$ cat src/rtl/fu_pkg.sv
`default_nettype none
// ============================================================================
// Module      : fu_pkg
// Description : Shared definitions for the pipelined add/subtract unit.
//               Holds the chunk-partitioning helpers, the signed saturation
//               constant helpers and the mode-bit bundle carried down the
//               pipeline.
// Revision    : 1.0 - initial release
// ============================================================================
package fu_pkg;

    // Widest operand the saturation helpers can describe.
    localparam int c_max_width = 128;

    // Mode bits captured with each beat and carried to the final stage.
    typedef struct packed {
        logic sub;
        logic signed_mode;
        logic sat;
    } mode_t;

    // Bit position where chunk k starts. Chunks are ceil(width/stages) wide.
    // The start is pulled down where needed so that every later chunk still
    // gets at least one bit (e.g. 34 bits over 8 stages gives 5,5,5,5,5,5,3,1).
    // k == stages returns width, so chunk_lo(k+1) - chunk_lo(k) is always
    // the width of chunk k.
    function automatic int chunk_lo(input int width, input int stages, input int k);
        int chunk;
        int by_chunk;
        int by_room;
        chunk    = (width + stages - 1) / stages;
        by_chunk = k * chunk;
        by_room  = width - (stages - k);
        return (by_chunk < by_room) ? by_chunk : by_room;
    endfunction

    function automatic int chunk_width(input int width, input int stages, input int k);
        return chunk_lo(width, stages, k + 1) - chunk_lo(width, stages, k);
    endfunction

    // Largest positive two's-complement value of the given width: 0 1...1.
    function automatic logic [c_max_width-1:0] SAT_MAX_S(input int width);
        logic [c_max_width-1:0] r;
        r = '0;
        for (int i = 0; i < c_max_width; i++) begin
            r[i] = (i < width - 1);
        end
        return r;
    endfunction

    // Most negative two's-complement value of the given width: 1 0...0.
    function automatic logic [c_max_width-1:0] SAT_MIN_S(input int width);
        logic [c_max_width-1:0] r;
        r = '0;
        for (int i = 0; i < c_max_width; i++) begin
            r[i] = (i == width - 1);
        end
        return r;
    endfunction

endpackage
`default_nettype wire

$ cat src/rtl/fu_addsub_stage.sv
`default_nettype none
// ============================================================================
// Module      : fu_addsub_stage
// Description : One pipeline stage of the chunked adder. Adds bits
//               [LO +: CW] of the two operands plus the incoming carry,
//               merges that chunk into the partial result and registers the
//               whole beat when the stage is allowed to advance.
// Ports       : clk, rst      - clock, async active-high reset
//               load          - stage may advance this cycle
//               valid         - beat presented by the previous stage
//               a, b, sum     - operands (b already inverted for subtract)
//                               and partial result from the previous stage
//               cin, mode     - incoming carry and mode bundle
//               q_*           - registered beat handed to the next stage;
//                               q_c_msb is the carry into the MSB (only
//                               meaningful in the stage that owns the MSB)
// Revision    : 1.0 - initial release
// ============================================================================
module fu_addsub_stage
    import fu_pkg::*;
#(
    parameter int WIDTH = 34,
    parameter int LO    = 0,
    parameter int CW    = 17
) (
    input  logic             clk,
    input  logic             rst,
    input  logic             load,
    input  logic             valid,
    input  logic [WIDTH-1:0] a,
    input  logic [WIDTH-1:0] b,
    input  logic [WIDTH-1:0] sum,
    input  logic             cin,
    input  mode_t            mode,
    output logic             q_valid,
    output logic [WIDTH-1:0] q_a,
    output logic [WIDTH-1:0] q_b,
    output logic [WIDTH-1:0] q_sum,
    output logic             q_carry,
    output mode_t            q_mode,
    output logic             q_a_msb,
    output logic             q_c_msb
);

    logic [CW:0]      w_chunk;
    logic [WIDTH-1:0] w_sum;
    logic             w_c_msb;

    always_comb begin
        w_chunk           = {1'b0, a[LO +: CW]} + {1'b0, b[LO +: CW]} + {{CW{1'b0}}, cin};
        w_sum             = sum;
        w_sum[LO +: CW]   = w_chunk[CW-1:0];
    end

    // sum = a ^ b ^ carry_in per bit, so the carry into the MSB falls out of
    // the MSB sum bit once the chunk holding it has been added.
    assign w_c_msb = a[WIDTH-1] ^ b[WIDTH-1] ^ w_sum[WIDTH-1];

    logic             r_valid;
    logic [WIDTH-1:0] r_a;
    logic [WIDTH-1:0] r_b;
    logic [WIDTH-1:0] r_sum;
    logic             r_carry;
    mode_t            r_mode;
    logic             r_c_msb;

    // Data registers only move with a real beat so the outputs of an idle
    // pipeline keep their last value instead of following the inputs.
    always_ff @(posedge clk or posedge rst) begin
        if (rst) begin
            r_valid <= 1'b0;
            r_a     <= '0;
            r_b     <= '0;
            r_sum   <= '0;
            r_carry <= 1'b0;
            r_mode  <= '0;
            r_c_msb <= 1'b0;
        end else if (load) begin
            r_valid <= valid;
            if (valid) begin
                r_a     <= a;
                r_b     <= b;
                r_sum   <= w_sum;
                r_carry <= w_chunk[CW];
                r_mode  <= mode;
                r_c_msb <= w_c_msb;
            end
        end
    end

    assign q_valid = r_valid;
    assign q_a     = r_a;
    assign q_b     = r_b;
    assign q_sum   = r_sum;
    assign q_carry = r_carry;
    assign q_mode  = r_mode;
    assign q_a_msb = r_a[WIDTH-1];
    assign q_c_msb = r_c_msb;

endmodule
`default_nettype wire

$ cat src/rtl/fu_pipe_addsub.sv
`default_nettype none
// ============================================================================
// Module      : fu_pipe_addsub
// Description : Pipelined WIDTH-bit adder/subtractor split into STAGES
//               ripple chunks, with signed/unsigned overflow detection,
//               optional saturation and valid/ready handshakes.
// Ports       : clk, rst                 - clock, async active-high reset
//               in_valid / in_ready      - operand handshake
//               din1, din2               - operands A and B
//               carry_in                 - carry into bit 0 (add only)
//               sub, signed_mode, sat    - operation and flag modes
//               out_valid / out_ready    - result handshake
//               dout                     - result, possibly saturated
//               carry_out                - raw carry out of the MSB
//               overflow                 - overflow for the selected mode
// Notes       : Requires WIDTH >= 4, 1 <= STAGES <= 8 and STAGES <= WIDTH.
// Revision    : 1.0 - initial release
// ============================================================================
module fu_pipe_addsub
    import fu_pkg::*;
#(
    parameter int WIDTH  = 34,
    parameter int STAGES = 2
) (
    input  logic             clk,
    input  logic             rst,
    input  logic             in_valid,
    output logic             in_ready,
    input  logic [WIDTH-1:0] din1,
    input  logic [WIDTH-1:0] din2,
    input  logic             carry_in,
    input  logic             sub,
    input  logic             signed_mode,
    input  logic             sat,
    output logic             out_valid,
    input  logic             out_ready,
    output logic [WIDTH-1:0] dout,
    output logic             carry_out,
    output logic             overflow
);

    localparam logic [WIDTH-1:0] c_sat_max = WIDTH'(SAT_MAX_S(WIDTH));
    localparam logic [WIDTH-1:0] c_sat_min = WIDTH'(SAT_MIN_S(WIDTH));

    // Index 0 is the prepared input beat; index k+1 is the output of stage k.
    logic [STAGES:0]  st_valid;
    logic [STAGES:0]  st_carry;
    logic [WIDTH-1:0] st_a   [0:STAGES];
    logic [WIDTH-1:0] st_b   [0:STAGES];
    logic [WIDTH-1:0] st_sum [0:STAGES];
    mode_t            st_mode[0:STAGES];
    logic             st_a_msb[1:STAGES];
    logic             st_c_msb[1:STAGES];

    logic [STAGES-1:0] w_adv;

    // Operand prep: subtract is A + ~B + 1, so carry_in is dropped.
    assign st_valid[0] = in_valid;
    assign st_a[0]     = din1;
    assign st_b[0]     = sub ? ~din2 : din2;
    assign st_sum[0]   = '0;
    assign st_carry[0] = sub | carry_in;
    assign st_mode[0]  = {sub, signed_mode, sat};

    // Stage k may load when it or any stage after it holds a bubble, or when
    // the output is being drained. Written as a backward OR-scan so there is
    // no combinational chain through a single signal.
    always_comb begin
        logic acc;
        acc   = out_ready;
        w_adv = '0;
        for (int k = STAGES - 1; k >= 0; k--) begin
            acc      = acc | ~st_valid[k+1];
            w_adv[k] = acc;
        end
    end

    assign in_ready = w_adv[0];

    for (genvar k = 0; k < STAGES; k++) begin : g_stage
        localparam int c_lo = chunk_lo(WIDTH, STAGES, k);
        localparam int c_cw = chunk_width(WIDTH, STAGES, k);

        fu_addsub_stage #(
            .WIDTH (WIDTH),
            .LO    (c_lo),
            .CW    (c_cw)
        ) u_stage (
            .clk     (clk),
            .rst     (rst),
            .load    (w_adv[k]),
            .valid   (st_valid[k]),
            .a       (st_a[k]),
            .b       (st_b[k]),
            .sum     (st_sum[k]),
            .cin     (st_carry[k]),
            .mode    (st_mode[k]),
            .q_valid (st_valid[k+1]),
            .q_a     (st_a[k+1]),
            .q_b     (st_b[k+1]),
            .q_sum   (st_sum[k+1]),
            .q_carry (st_carry[k+1]),
            .q_mode  (st_mode[k+1]),
            .q_a_msb (st_a_msb[k+1]),
            .q_c_msb (st_c_msb[k+1])
        );
    end

    mode_t            w_fin_mode;
    logic [WIDTH-1:0] w_raw;
    logic             w_ovf_s;
    logic             w_ovf_u;

    assign out_valid  = st_valid[STAGES];
    assign carry_out  = st_carry[STAGES];
    assign w_raw      = st_sum[STAGES];
    assign w_fin_mode = st_mode[STAGES];

    // Unsigned subtract overflows on borrow, i.e. when no carry comes out.
    assign w_ovf_s  = carry_out ^ st_c_msb[STAGES];
    assign w_ovf_u  = w_fin_mode.sub ? ~carry_out : carry_out;
    assign overflow = w_fin_mode.signed_mode ? w_ovf_s : w_ovf_u;

    // Signed overflow can only happen when the true result has the sign of
    // A, which picks the clamp direction.
    always_comb begin
        dout = w_raw;
        if (w_fin_mode.sat && overflow) begin
            if (w_fin_mode.signed_mode) begin
                dout = st_a_msb[STAGES] ? c_sat_min : c_sat_max;
            end else begin
                dout = w_fin_mode.sub ? '0 : '1;
            end
        end
    end

endmodule
`default_nettype wire

$ cat config.mk
export PLATFORM = asap7
export DESIGN_NAME = fu_pipe_addsub
export DESIGN_NICKNAME = d
export VERILOG_FILES = /design/src/rtl/fu_pkg.sv /design/src/rtl/fu_addsub_stage.sv /design/src/rtl/fu_pipe_addsub.sv
export SDC_FILE = /design/constraint.sdc
export NUM_CORES = 1
export LEC_CHECK = 0
export ABC_AREA = 1
export BUFFER_PORTS_ARGS = -buffer_cell BUFx2_ASAP7_75t_R
export CORE_AREA = 1.2 1.2 20.1 20.3
export CORNER = TC
export DETAILED_ROUTE_END_ITERATION = 12
export DIE_AREA = 0 0 21.3 21.5
export MAX_ROUTING_LAYER = M5
export SLEW_MARGIN = 20
export SYNTH_ARGS = -nofsm -noshare
export SYNTH_HDL_FRONTEND = slang
export SYNTH_SLANG_ARGS = --single-unit
$ cat constraint.sdc
# times in ps, capacitances in fF
create_clock -name clk -period 332 [get_ports clk]
set_input_delay 0 -clock clk [delete_from_list [all_inputs] [get_ports clk]]
set_output_delay 0 -clock clk [all_outputs]
set_load 0.5 [all_outputs]
==> results of run 1 <==
report_power, final:
| group | switching, mW | internal, mW |
|---|---|---|
| registers | 0.0629 | 0.421 |
| clock network | 0.131 | 0.0635 |
| logic | 0.409 | 0.472 |
sequential cells by signal, summed over array words and instances, names as in the netlist:
signal / count
g_stage.u_stage.q_valid: 2
g_stage.u_stage.q_b: 17
g_stage.u_stage.q_carry: 2
g_stage.u_stage.q_mode: 6
g_stage.u_stage.q_c_msb: 1
g_stage.u_stage.q_sum: 51
g_stage.u_stage.q_a: 18
Yosys cell counts (all sizes together):
| master | instances | area share |
|---|---|---|
| NOR2 | 133 | 0.11 |
| NAND3 | 3 | 0.0046 |
| OA211 | 2 | 0.0022 |
| DFFASRHQN | 97 | 0.35 |
| AOI21 | 43 | 0.048 |
| AOI22 | 1 | 0.0014 |
| OA21 | 21 | 0.020 |
| XNOR2 | 16 | 0.025 |
| NOR3 | 1 | 0.0015 |
| OR2 | 5 | 0.0041 |
| OAI21 | 42 | 0.046 |
| BUF | 30 | 0.024 |
| AND2 | 17 | 0.014 |
| AND3 | 3 | 0.0025 |
| NAND2 | 73 | 0.064 |
| FA | 4 | 0.0077 |
| MAJ | 3 | 0.0037 |
| TIEHI | 1 | 0.00041 |
| XOR2 | 79 | 0.12 |
| OAI22 | 2 | 0.0028 |
| AO21 | 115 | 0.095 |
| INV | 118 | 0.049 |
| AOI211 | 1 | 0.0017 |
cell type report:
type | instances | area (um2) | area share
Clock buffer | 10 | 0.991 | 0.00725
Timing Repair Buffer | 301 | 23.7 | 0.173
Multi-Input combinational cell | 564 | 61.1 | 0.447
Clock inverter | 6 | 0.627 | 0.00459
Sequential cell | 97 | 36.8 | 0.269
Tie cell | 97 | 4.24 | 0.0310
Tap cell | 140 | 4.08 | 0.0299
Inverter | 118 | 5.23 | 0.0383
critical path: stages, from the launching register on:
cell	delay, ps
DFFASRHQNx1	65
INVx1	19
NOR2x1	12
INVx1	12
OA21x2	23
XOR2x2	29
AND2x4	21
OA211x2	46
BUFx12f	27
AO21x1	30
BUFx3	21
what timing repair did:
item                                    4_1_cts  5_1_grt
endpoints found under the setup margin       36       43
setup buffers                                 4        2
endpoints found under the hold margin        90        2
pin swaps                                     2        4
gates cloned                                  1        0
resized for setup                            32        2
hold buffers                                147        2
cell families (layout without fill, tap and decap cells):
logic type / count (synthesis) / count (layout) / share of synthesized area
other: 1 / 97 / 0.000414
AOI/OAI and AO/OA: 227 / 227 / 0.218
adders and majority gates: 7 / 7 / 0.0115
DFF: 97 / 97 / 0.348
xor gates and xnor gates: 95 / 95 / 0.146
buffers and inverters: 148 / 435 / 0.0735
and+or+nand+nor: 235 / 235 / 0.203
worst paths after layout:
path / start / end / slack [ps] / cells past startpoint
worst max-delay path: g_stage[1].u_stage.q_mode[1]$_DFFE_PP0P_ / dout[11] / -44 / 10
worst min-delay path: din2[17] / g_stage[0].u_stage.q_b[17]$_DFFE_PP0P_ / 3 / 5
worst max register to register: g_stage[0].u_stage.q_b[17]$_DFFE_PP0P_ / g_stage[1].u_stage.q_sum[29]$_DFFE_PP0P_ / 2 / 12
worst min register to register: g_stage[1].u_stage.q_c_msb$_DFFE_PP0P_ / g_stage[1].u_stage.q_c_msb$_DFFE_PP0P_ / 55 / 1
max in group asynchronous: rst / g_stage[1].u_stage.q_sum[32]$_DFFE_PP0P_ / 193 / 8
min in group asynchronous: rst / g_stage[0].u_stage.q_b[32]$_DFFE_PP0P_ / 19 / 7
layer usage:
| layer | vias up | track usage | part of all wire |
|---|---|---|---|
| M4 | 79 | 0.0109 | 0.042 |
| M6 | 0 | - | 0 |
| M2 | 4110 | 0.139 | 0.42 |
| M7 | - | - | 0 |
| M5 | 0 | 0.0175 | 0.038 |
| M1 | 3164 | - | - |
| M3 | 250 | 0.124 | 0.49 |
==> results.md, run 1 <==
* Setup WS post-layout at -43.7 ps
* Final Critical Period at 376 ps
* Outcome: complete, but fails checks
* DIE AREA at 458 um2
* Share of post-route cells with drive strength above 1 at 0.390
* Setup WS pre-CTS at -5.43 ps
* Die Span X at 21.3 um
* Vias in the first global route at 7514
* CTS Buf Count at 9
* Final period utilization at 1.13
* # diodes at 0
* Final design area excluding fillers at 137 um2
* CP Data Arrival Time at 376 ps
* Cell count after synthesis at 810
* Maximum VDD drop at 3.03 mV
* Commonest non-fill, non-tap cell in the layout: BUFx2
* CTS root buf: BUFx4
* Iteration-0 DRC Markers at 114
* M2 wire length at 932 um
* Initial Util at 0.296
* Total power at 1.56 mW
* Crit end category: output pin
* Clock Skews at 5.47 ps
* Final Max Tran Viols at 0
* H-tree levels at 3
* Worst-skew pair later-pin latency at 68 ps
* WHS at 3.04 ps
* Worst path required time at 332 ps
* Io pins at 114
* Cell total after placement at 1161
* Clk slew on worst S/H paths at 31 ps
* Mapped cell area at 106 um2
* Overall global routing resource usage at 0.0781
* Post-DP HPWL at 1.70 mm
* TritonCTS clock tree: done
* Sequential fraction of the synthesis area at 0.348
* Slew of the pin with the lowest slew margin at 210 ps
* Area grow syn2layout at 29.5%
* DRT antenna net count at 0
* Die Span Y at 21.5 um
* Fillers at 1772
* Commonest cells after routing, fill and taps aside: BUFx2, NOR2x1, INVx1, AO21x1
* Routed wl M4 at 93 um
* Slew margin rel. at 0.345
* Clk buf depth at 2
* First-pass GRT wire length at 3.60 mm
* WS Path Type: flop to output pin
* M3 routed WL at 1.08 mm
* Nets at 1268
* Drt drc at 0
* Sink Count at 97
* HP Class: input port to flop
* CP Max Fanout at 23
* GR Overflow Total at 0
* #FFs+latches synth at 97
* Largest net degree at the start of global routing at 75
* RSZ-0062 raised after global routing: yes
* FP Rows at 70
* Area of the core at 356 um2
* Count of cell types in the netlist at 32
* Yosys warnings at 1
* First drt pass iteration count at 3
* DR WL/cell at 1.65 um
* Setup Viol. Count Final at 33
* Setup TNS at -1199 ps
* Failing checks: setup timing
* Vias per cell at 5.70
* Core Util, Final at 0.384
* Placer congestion estimate at 0.578
* Pwr/cell area at 11400 nW/um2
* Final hold violations at 0
* Post-Layout Cell Count at 1333
* Fmax at 2.66 GHz
* DRT Wirelength at 2.19 mm
* Leakage at 91.7 nW
* Setup crit start kind: flop
* IO buf count at 113
* MaxCap Viol Count at 0
* Placed Area at 123 um2
* Avg Cell Area, Syn at 0.130 um2
* Via Count at 7603
No activity file was read; power rests on OpenSTA's default activity.
==> run 2: changes to the inputs <==
--- a/config.mk
+++ b/config.mk
@@ -7,10 +7,10 @@
 export LEC_CHECK = 0
 export ABC_AREA = 1
 export BUFFER_PORTS_ARGS = -buffer_cell BUFx2_ASAP7_75t_R
-export CORE_AREA = 1.2 1.2 20.1 20.3
+export CORE_AREA = 1 1 19.9 20.1
 export CORNER = TC
 export DETAILED_ROUTE_END_ITERATION = 12
-export DIE_AREA = 0 0 21.3 21.5
+export DIE_AREA = 0 0 20.9 21.1
 export MAX_ROUTING_LAYER = M5
 export SLEW_MARGIN = 20
 export SYNTH_ARGS = -nofsm -noshare
==> run 2 against run 1 <==
Net effect:
- the run still ends with setup timing unresolved
- worst setup slack improved by 5.4 ps
- sequential power about the same
- routed wire length shrank 0.82%
- largest cell class unchanged
==> results.md, run 2 (same netlist as run 1, synthesis figures left out) <==
* Outcome: complete, but fails checks
* Failing checks: setup timing
* CTS root buf: BUFx4
* Worst-skew pair later-pin latency at 68 ps (about the same)
* DRT Wirelength at 2.18 mm (-0.82%)
* Vias in the first global route at 7446 (-0.90%)
* CP Data Arrival Time at 370 ps (-5 ps)
* R2R Path End: g_stage[1].u_stage.q_sum[29]$_DFFE_PP0P_
* Final hold violations at 0 (unchanged)
* Setup Viol. Count Final at 34 (+3.0%)
* Part of the power in registers at 0.310 (about the same)
* Core Util, Final at 0.381 (-0.00258)
* R2R setup slack at -2 ps (-4 ps)
* Critical-path cell list: BUFx3 -> BUFx3 -> OA21x2 -> XOR2x2 -> AND2x4 -> OA211x2 -> BUFx6f -> AO21x1 -> BUFx3
* Drt drc at 0 (unchanged)
* Reg2reg start: g_stage[0].u_stage.q_b[17]$_DFFE_PP0P_
* Area of the core at 356 um2 (unchanged)
* Clk buf depth at 2 (unchanged)
* First-pass GRT wire length at 3.60 mm (about the same)
* TritonCTS clock tree: done
* Commonest non-fill, non-tap cell in the layout: BUFx2
* Overall global routing resource usage at 0.0815 (+0.00343)
* Clk slew on worst S/H paths at 29 ps (-2 ps)
* Io pins at 114 (unchanged)
* Slew of the pin with the lowest slew margin at 152 ps (-57.4 ps)
* Final Max Tran Viols at 0 (unchanged)
* CP most frequent cell: BUFx3
* Cell total after placement at 1160 (-0.086%)
* Leakage at 90.8 nW (-1.0%)
* Share of post-route cells with drive strength above 1 at 0.383 (-0.00725)
* RSZ-0062 raised after global routing: yes
* Area grow syn2layout at 28.6%
* Slew margin rel. at 0.524 (+0.179)
* Worst Path Buf+Inv at 4 (unchanged)
* Post-DP HPWL at 1.73 mm (+1.8%)
* Sink Count at 97 (unchanged)
* M3 routed WL at 1.13 mm (+4.3%)
* Fmax at 2.70 GHz (+1.5%)
* Worst hold endpoint: g_stage[0].u_stage.q_sum[1]$_DFFE_PP0P_
* Setup WS post-layout at -38.2 ps (+5.44 ps)
* DR WL/cell at 1.65 um (+0.23%)
* DRT antenna net count at 0 (unchanged)
* Worst path required time at 332 ps (about the same)
* First drt pass iteration count at 3 (unchanged)
* Setup crit start kind: flop
* Maximum VDD drop at 2.56 mV (-15%)
* MaxCap Viol Count at 0 (unchanged)
* Nets at 1254 (-1.1%)
* Initial Util at 0.296 (unchanged)
* GR Overflow Total at 0 (unchanged)
* Clock Skews at 4.79 ps (-0.680 ps)
* WHS at 3.77 ps (+0.733 ps)
* Slowest cell on the critical path: DFFASRHQNx1
* Power share of the clock group at 0.136 (+0.011)
* HP Class: input port to flop
* WS Path Type: flop to output pin
* Crit end category: output pin
* CTS Buf Count at 9 (unchanged)
* DIE AREA at 441 um2 (-3.7%)
* Final period utilization at 1.12 (-0.0164)
* Placer congestion estimate at 0.571 (-1.1%)
* Final Critical Period at 370 ps (-5.44 ps)
* Iteration-0 DRC Markers at 113 (-0.88%)
* Post-Layout Cell Count at 1319 (-1.1%)
* Largest delay share family, worst path: compound AO/OA/AOI/OAI gates
* H-tree levels at 3 (unchanged)
* Cells on Worst Hold Path at 5 (unchanged)
* Switching Share at 0.373 (-0.0136)
* IO buf count at 113 (unchanged)
* Pwr/cell area at 11500 nW/um2 (+1.2%)
* CP Max Fanout at 7 (-70%)
* Via Count at 7557 (-0.61%)
* Total power at 1.57 mW (+0.48%)
* Commonest cells after routing, fill and taps aside: BUFx2, NOR2x1, INVx1, AO21x1
* R2R depth at 12 (unchanged)
* Max reg flops at 51 (unchanged)
* FP Rows at 70 (unchanged)
* Die Span Y at 21.1 um (-1.9%)
* Die Span X at 20.9 um (-1.9%)
* M2 wire length at 899 um (-3.5%)
* Hold path start: din1[1]
* Cell Int Power at 983 uW (+2.7%)
* Routed wl M4 at 94 um (+1.1%)
* Combinational share of power at 0.554 (-0.011)
* Max incr delay on CP at 65 ps (about the same)
* # diodes at 0 (unchanged)
* Largest net degree at the start of global routing at 77 (+2.7%)
* Vias per cell at 5.73 (+0.45%)
* Psw at 585 uW (-3.0%)
## run 2: final cells by class
| type | instances | area [um2] |
|---|---|---|
| Inverter | 118 | 5.23 |
| Fill cell | 1874 | 220 |
| Clock inverter | 1 | 0.0729 |
| Sequential cell | 97 | 36.8 |
| Tie cell | 97 | 4.24 |
| Tap cell | 140 | 4.08 |
| Clock buffer | 15 | 1.79 |
| Timing Repair Buffer | 287 | 22.6 |
| Multi-Input combinational cell | 564 | 61.1 |
## run 2: worst max-delay path by stage
stage | from | to | slack (ps) | depth (start not counted)
2_1_floorplan | sub | g_stage[0].u_stage.q_sum[10]$_DFFE_PP0P_ | -20 | 13
3_3_place_gp | g_stage[0].u_stage.q_b[17]$_DFFE_PP0P_ | g_stage[1].u_stage.q_sum[29]$_DFFE_PP0P_ | -10 | 12
3_5_place_dp | g_stage[0].u_stage.q_b[17]$_DFFE_PP0P_ | g_stage[1].u_stage.q_sum[29]$_DFFE_PP0P_ | -12 | 12
4_1_cts | g_stage[1].u_stage.q_mode[1]$_DFFE_PP0P_ | dout[13] | -45 | 10
5_1_grt | g_stage[1].u_stage.q_mode[1]$_DFFE_PP0P_ | dout[10] | -61 | 10
6_report | g_stage[1].u_stage.q_mode[1]$_DFFE_PP0P_ | dout[10] | -38 | 9
## run 2: layer usage
| metal | global-route usage | part of all wire | vias to the layer above |
|---|---|---|---|
| M7 | - | 0 | - |
| M6 | - | 0 | 0 |
| M5 | 0.0135 | 0.023 | 0 |
| M4 | 0.0135 | 0.043 | 67 |
| M3 | 0.135 | 0.52 | 206 |
| M2 | 0.140 | 0.41 | 4147 |
| M1 | - | - | 3137 |
## run 2: repair_timing
item	4_1_cts	5_1_grt
setup endpoints to repair	37	46
pin swaps	4	8
setup buffers	5	4
cloned	2	0
hold buffers	133	0
hold endpoints to repair	76	0
gates resized for setup	19	1
## run 2: power groups by stage
stage | logic (mW) | clock network [mW] | registers [mW]
2_1_floorplan | 0.617 | 0 | 0.490
3_3_place_gp | 0.805 | 0 | 0.496
3_5_place_dp | 0.809 | 0 | 0.497
4_1_cts | 0.875 | 0.218 | 0.488
5_1_grt | 0.921 | 0.228 | 0.493
6_report | 0.868 | 0.213 | 0.487
## run 2: worst reg2reg max path: stages, from the launching register on
cell,delay [ps]
DFFASRHQNx1,63
INVx1,17
FAx1,26
INVx1,20
FAx1,25
INVx1,20
NAND3x1,21
NOR2x1,19
OAI21x1,30
NAND2x1,21
AOI21x1,16
XOR2x2,29
OAI21x1,11
## run 2: stage by stage
stage          TNS (ps)  cell area (um2)  worst slack, ps
2_1_floorplan     -43.4              110            -19.5
3_3_place_gp      -16.5              123            -9.98
3_5_place_dp      -24.5              123            -12.3
4_1_cts           -1400              136            -44.7
5_1_grt           -1983              136            -60.6
6_report          -1139              136            -38.2
==> run 3: changes to the inputs <==
--- a/config.mk
+++ b/config.mk
@@ -7,11 +7,14 @@
 export LEC_CHECK = 0
 export ABC_AREA = 1
 export BUFFER_PORTS_ARGS = -buffer_cell BUFx2_ASAP7_75t_R
-export CORE_AREA = 1 1 19.9 20.1
+export CORE_AREA = 1 1 15.3 15.5
 export CORNER = TC
+export CTS_CLUSTER_SIZE = 40
 export DETAILED_ROUTE_END_ITERATION = 12
-export DIE_AREA = 0 0 20.9 21.1
+export DIE_AREA = 0 0 16.3 16.5
 export MAX_ROUTING_LAYER = M5
+export PLACE_DENSITY = 0.78
+export SKIP_CTS_REPAIR_TIMING = 1
 export SLEW_MARGIN = 20
 export SYNTH_ARGS = -nofsm -noshare
 export SYNTH_HDL_FRONTEND = slang
==> run 3 against run 2 <==
Net effect:
- flip-flop and latch count is the same
- register-to-register slack worse by 9 ps
- global-route usage is 2.8 points higher
- the flow finishes with violations (hold timing, setup timing)
- hold slack worse by 4.4 ps
- critical path type unchanged
- sequential share of layout area grew 0.51 points
- clock power shrank 8%
- largest cell class unchanged
- worst setup slack lost 1.3 ps
==> results.md, run 3 (same netlist as run 1, synthesis figures left out) <==
* Outcome: complete, but fails checks
* Failing checks: hold timing, setup timing
* First-pass GRT wire length at 3.00 mm (-17%)
* Post-Layout Cell Count at 1268 (-3.9%)
* Die Span Y at 16.5 um (-22%)
* FP Rows at 53 (-24%)
* GR Overflow Total at 0 (unchanged)
* Post-DP HPWL at 1.48 mm (-15%)
* Total power at 1.53 mW (-2.3%)
* Part of the power in registers at 0.317 (+0.007)
* Via Count at 7535 (-0.29%)
* DRT antenna net count at 0 (unchanged)
* RSZ-0062 raised after global routing: yes
* Critical-path cell list: INVx1 -> NOR2x1 -> INVx1 -> OA21x2 -> XOR2x2 -> AND2x4 -> OA211x2 -> BUFx3 -> AO21x1 -> BUFx2
* CP most frequent cell: INVx1
* Final Critical Period at 372 ps (+1.29 ps)
* Cell total after placement at 1121 (-3.4%)
* Psw at 589 uW (+0.67%)
* HP Class: input port to flop
* DR WL/cell at 1.54 um (-6.9%)
* Slew of the pin with the lowest slew margin at 234 ps (+81.3 ps)
* Area of the core at 204 um2 (-43%)
* Drt drc at 0 (unchanged)
* Busiest grt layer: M2
* Commonest non-fill, non-tap cell in the layout: BUFx2
* Power share of the clock group at 0.128 (-0.008)
* Max incr delay on CP at 66 ps (+2 ps)
* Largest net degree at the start of global routing at 98 (+27%)
* CTS root buf: BUFx4
* Core Util, Final at 0.653 (+0.272)
* Final period utilization at 1.12 (+0.00389)
* Fillers at 1102 (-41%)
* Area grow syn2layout at 26.3%
* Vias per cell at 5.94 (+3.7%)
* Sink Count at 97 (unchanged)
* H-tree levels at 3 (unchanged)
* Initial Util at 0.518 (+0.221)
* Share of post-route cells with drive strength above 1 at 0.373 (-0.00903)
* Register Area at 36.8 um2 (unchanged)
* Cell Int Power at 942 uW (-4.1%)
* WHS at -0.645 ps (-4.42 ps)
* CTS Buf Count at 9 (unchanged)
* Worst Path Buf+Inv at 4 (unchanged)
* Crit end category: output pin
* # diodes at 0 (unchanged)
* Largest delay share family, worst path: compound AO/OA/AOI/OAI gates
* Combinational share of power at 0.554 (about the same)
* Worst path required time at 332 ps (about the same)
* IO buf count at 113 (unchanged)
* Vias in the first global route at 6482 (-13%)
* Final hold violations at 1 (+1)
* Maximum VDD drop at 3.36 mV (+31%)
* TritonCTS clock tree: done
* Leakage at 88.1 nW (-3.0%)
* Iteration-0 DRC Markers at 189 (+67%)
* DIE AREA at 269 um2 (-39%)
* WS Path Type: flop to output pin
* Clk buf depth at 2 (unchanged)
* Final Max Tran Viols at 0 (unchanged)
* Worst-skew pair later-pin latency at 67 ps (about the same)
* Slowest cell on the critical path: DFFASRHQNx1
* CP Max Fanout at 4 (-3)
* Clk slew on worst S/H paths at 30 ps (about the same)
* R2R setup slack at -11 ps (-9 ps)
* MaxCap Viol Count at 0 (unchanged)
* Overall global routing resource usage at 0.110 (+0.0282)
* Setup Viol. Count Final at 37 (+8.8%)
* M4 Use GR at 0.0169 (+0.00339)
* Pwr/cell area at 11500 nW/um2 (-0.45%)
* Setup WS post-layout at -39.5 ps (-1.29 ps)
* DRT Wirelength at 1.95 mm (-10%)
* Max reg flops at 51 (unchanged)
* Die Span X at 16.3 um (-22%)
* Nets at 1237 (-1.4%)
* Clock Skews at 5.71 ps (+0.919 ps)
* Placer congestion estimate at 0.590 (+3.2%)
* Switching Share at 0.384 (+0.0114)
* Io pins at 114 (unchanged)
* M3 Resource Use GR at 0.155 (+0.0195)
* Slew margin rel. at 0.270 (-0.254)
* Commonest cells after routing, fill and taps aside: BUFx2, NOR2x1, INVx1, AO21x1
* Setup WS pre-CTS at -10.3 ps (+1.99 ps)
* First drt pass iteration count at 3 (unchanged)
* Fmax at 2.69 GHz (-0.35%)
* CP Data Arrival Time at 372 ps (about the same)
* M2 Usage GRT at 0.219 (+0.0792)
* Setup crit start kind: flop
* Multi-input combinational cell area at 61.1 um2 (unchanged)
==> run 3: cell types whose count changed in the layout (fill, tap and decap cells not counted), sizes merged <==
cell	previous run	this run
BUF	302	280
CKINVDC	0	2
INV	119	122
==> run 3: worst paths after layout <==
kind | depth (start not counted) | from | endpoint
max in group asynchronous | 6 | rst | g_stage[1].u_stage.q_sum[30]$_DFFE_PP0P_
worst max register to register | 12 | g_stage[0].u_stage.q_b[17]$_DFFE_PP0P_ | g_stage[1].u_stage.q_sum[29]$_DFFE_PP0P_
worst min-delay path | 5 | din1[13] | g_stage[0].u_stage.q_sum[13]$_DFFE_PP0P_
worst max-delay path | 10 | g_stage[1].u_stage.q_mode[1]$_DFFE_PP0P_ | dout[18]
min in group asynchronous | 6 | rst | g_stage[1].u_stage.q_sum[8]$_DFFE_PP0P_
worst min register to register | 1 | g_stage[1].u_stage.q_c_msb$_DFFE_PP0P_ | g_stage[1].u_stage.q_c_msb$_DFFE_PP0P_
==> run 3: per-layer routing <==
| metal | share of wire | wire [um] |
|---|---|---|
| M7 | 0 | 0 |
| M6 | 0 | 0 |
| M5 | 0.029 | 56 |
| M4 | 0.080 | 156 |
| M3 | 0.49 | 956 |
| M2 | 0.40 | 776 |
==> run 3: per-stage QoR <==
stage                     TNS, ps  cell area, um2
after detailed placement    -14.9             121
after global placement      -7.13             121
final                       -1158             133
after global routing        -1728             133
after floorplan             -43.4             110
after CTS                   -1472             123
==> run 3: layout make-up <==
| type | count | share of cell area |
|---|---|---|
| well taps | 106 | 0.0232 |
| repair buffers | 270 | 0.156 |
| multi-input cells | 564 | 0.458 |
| inverters | 118 | 0.0393 |
| flip-flops and latches | 97 | 0.276 |
| clock inverters | 6 | 0.00755 |
| clock buffers | 10 | 0.00820 |
| tie cells | 97 | 0.0318 |
==> run 3: power by group through the flow <==
stage	sequential, mW	clock [mW]	combinational [mW]
2_1_floorplan	0.490	0	0.617
3_3_place_gp	0.495	0	0.784
3_5_place_dp	0.496	0	0.790
4_1_cts	0.486	0.198	0.792
5_1_grt	0.492	0.207	0.896
6_report	0.486	0.196	0.849
==> run 3: worst reg2reg max path, stage delays in order (launching register included) <==
cell	delay, ps
DFFASRHQNx1	67
INVx2	13
FAx1	23
INVx1	20
FAx1	24
INVx1	20
NAND3x1	21
NOR2x1	23
OAI21x1	35
NAND2x1	21
AOI21x1	16
XOR2x2	29
OAI21x1	12
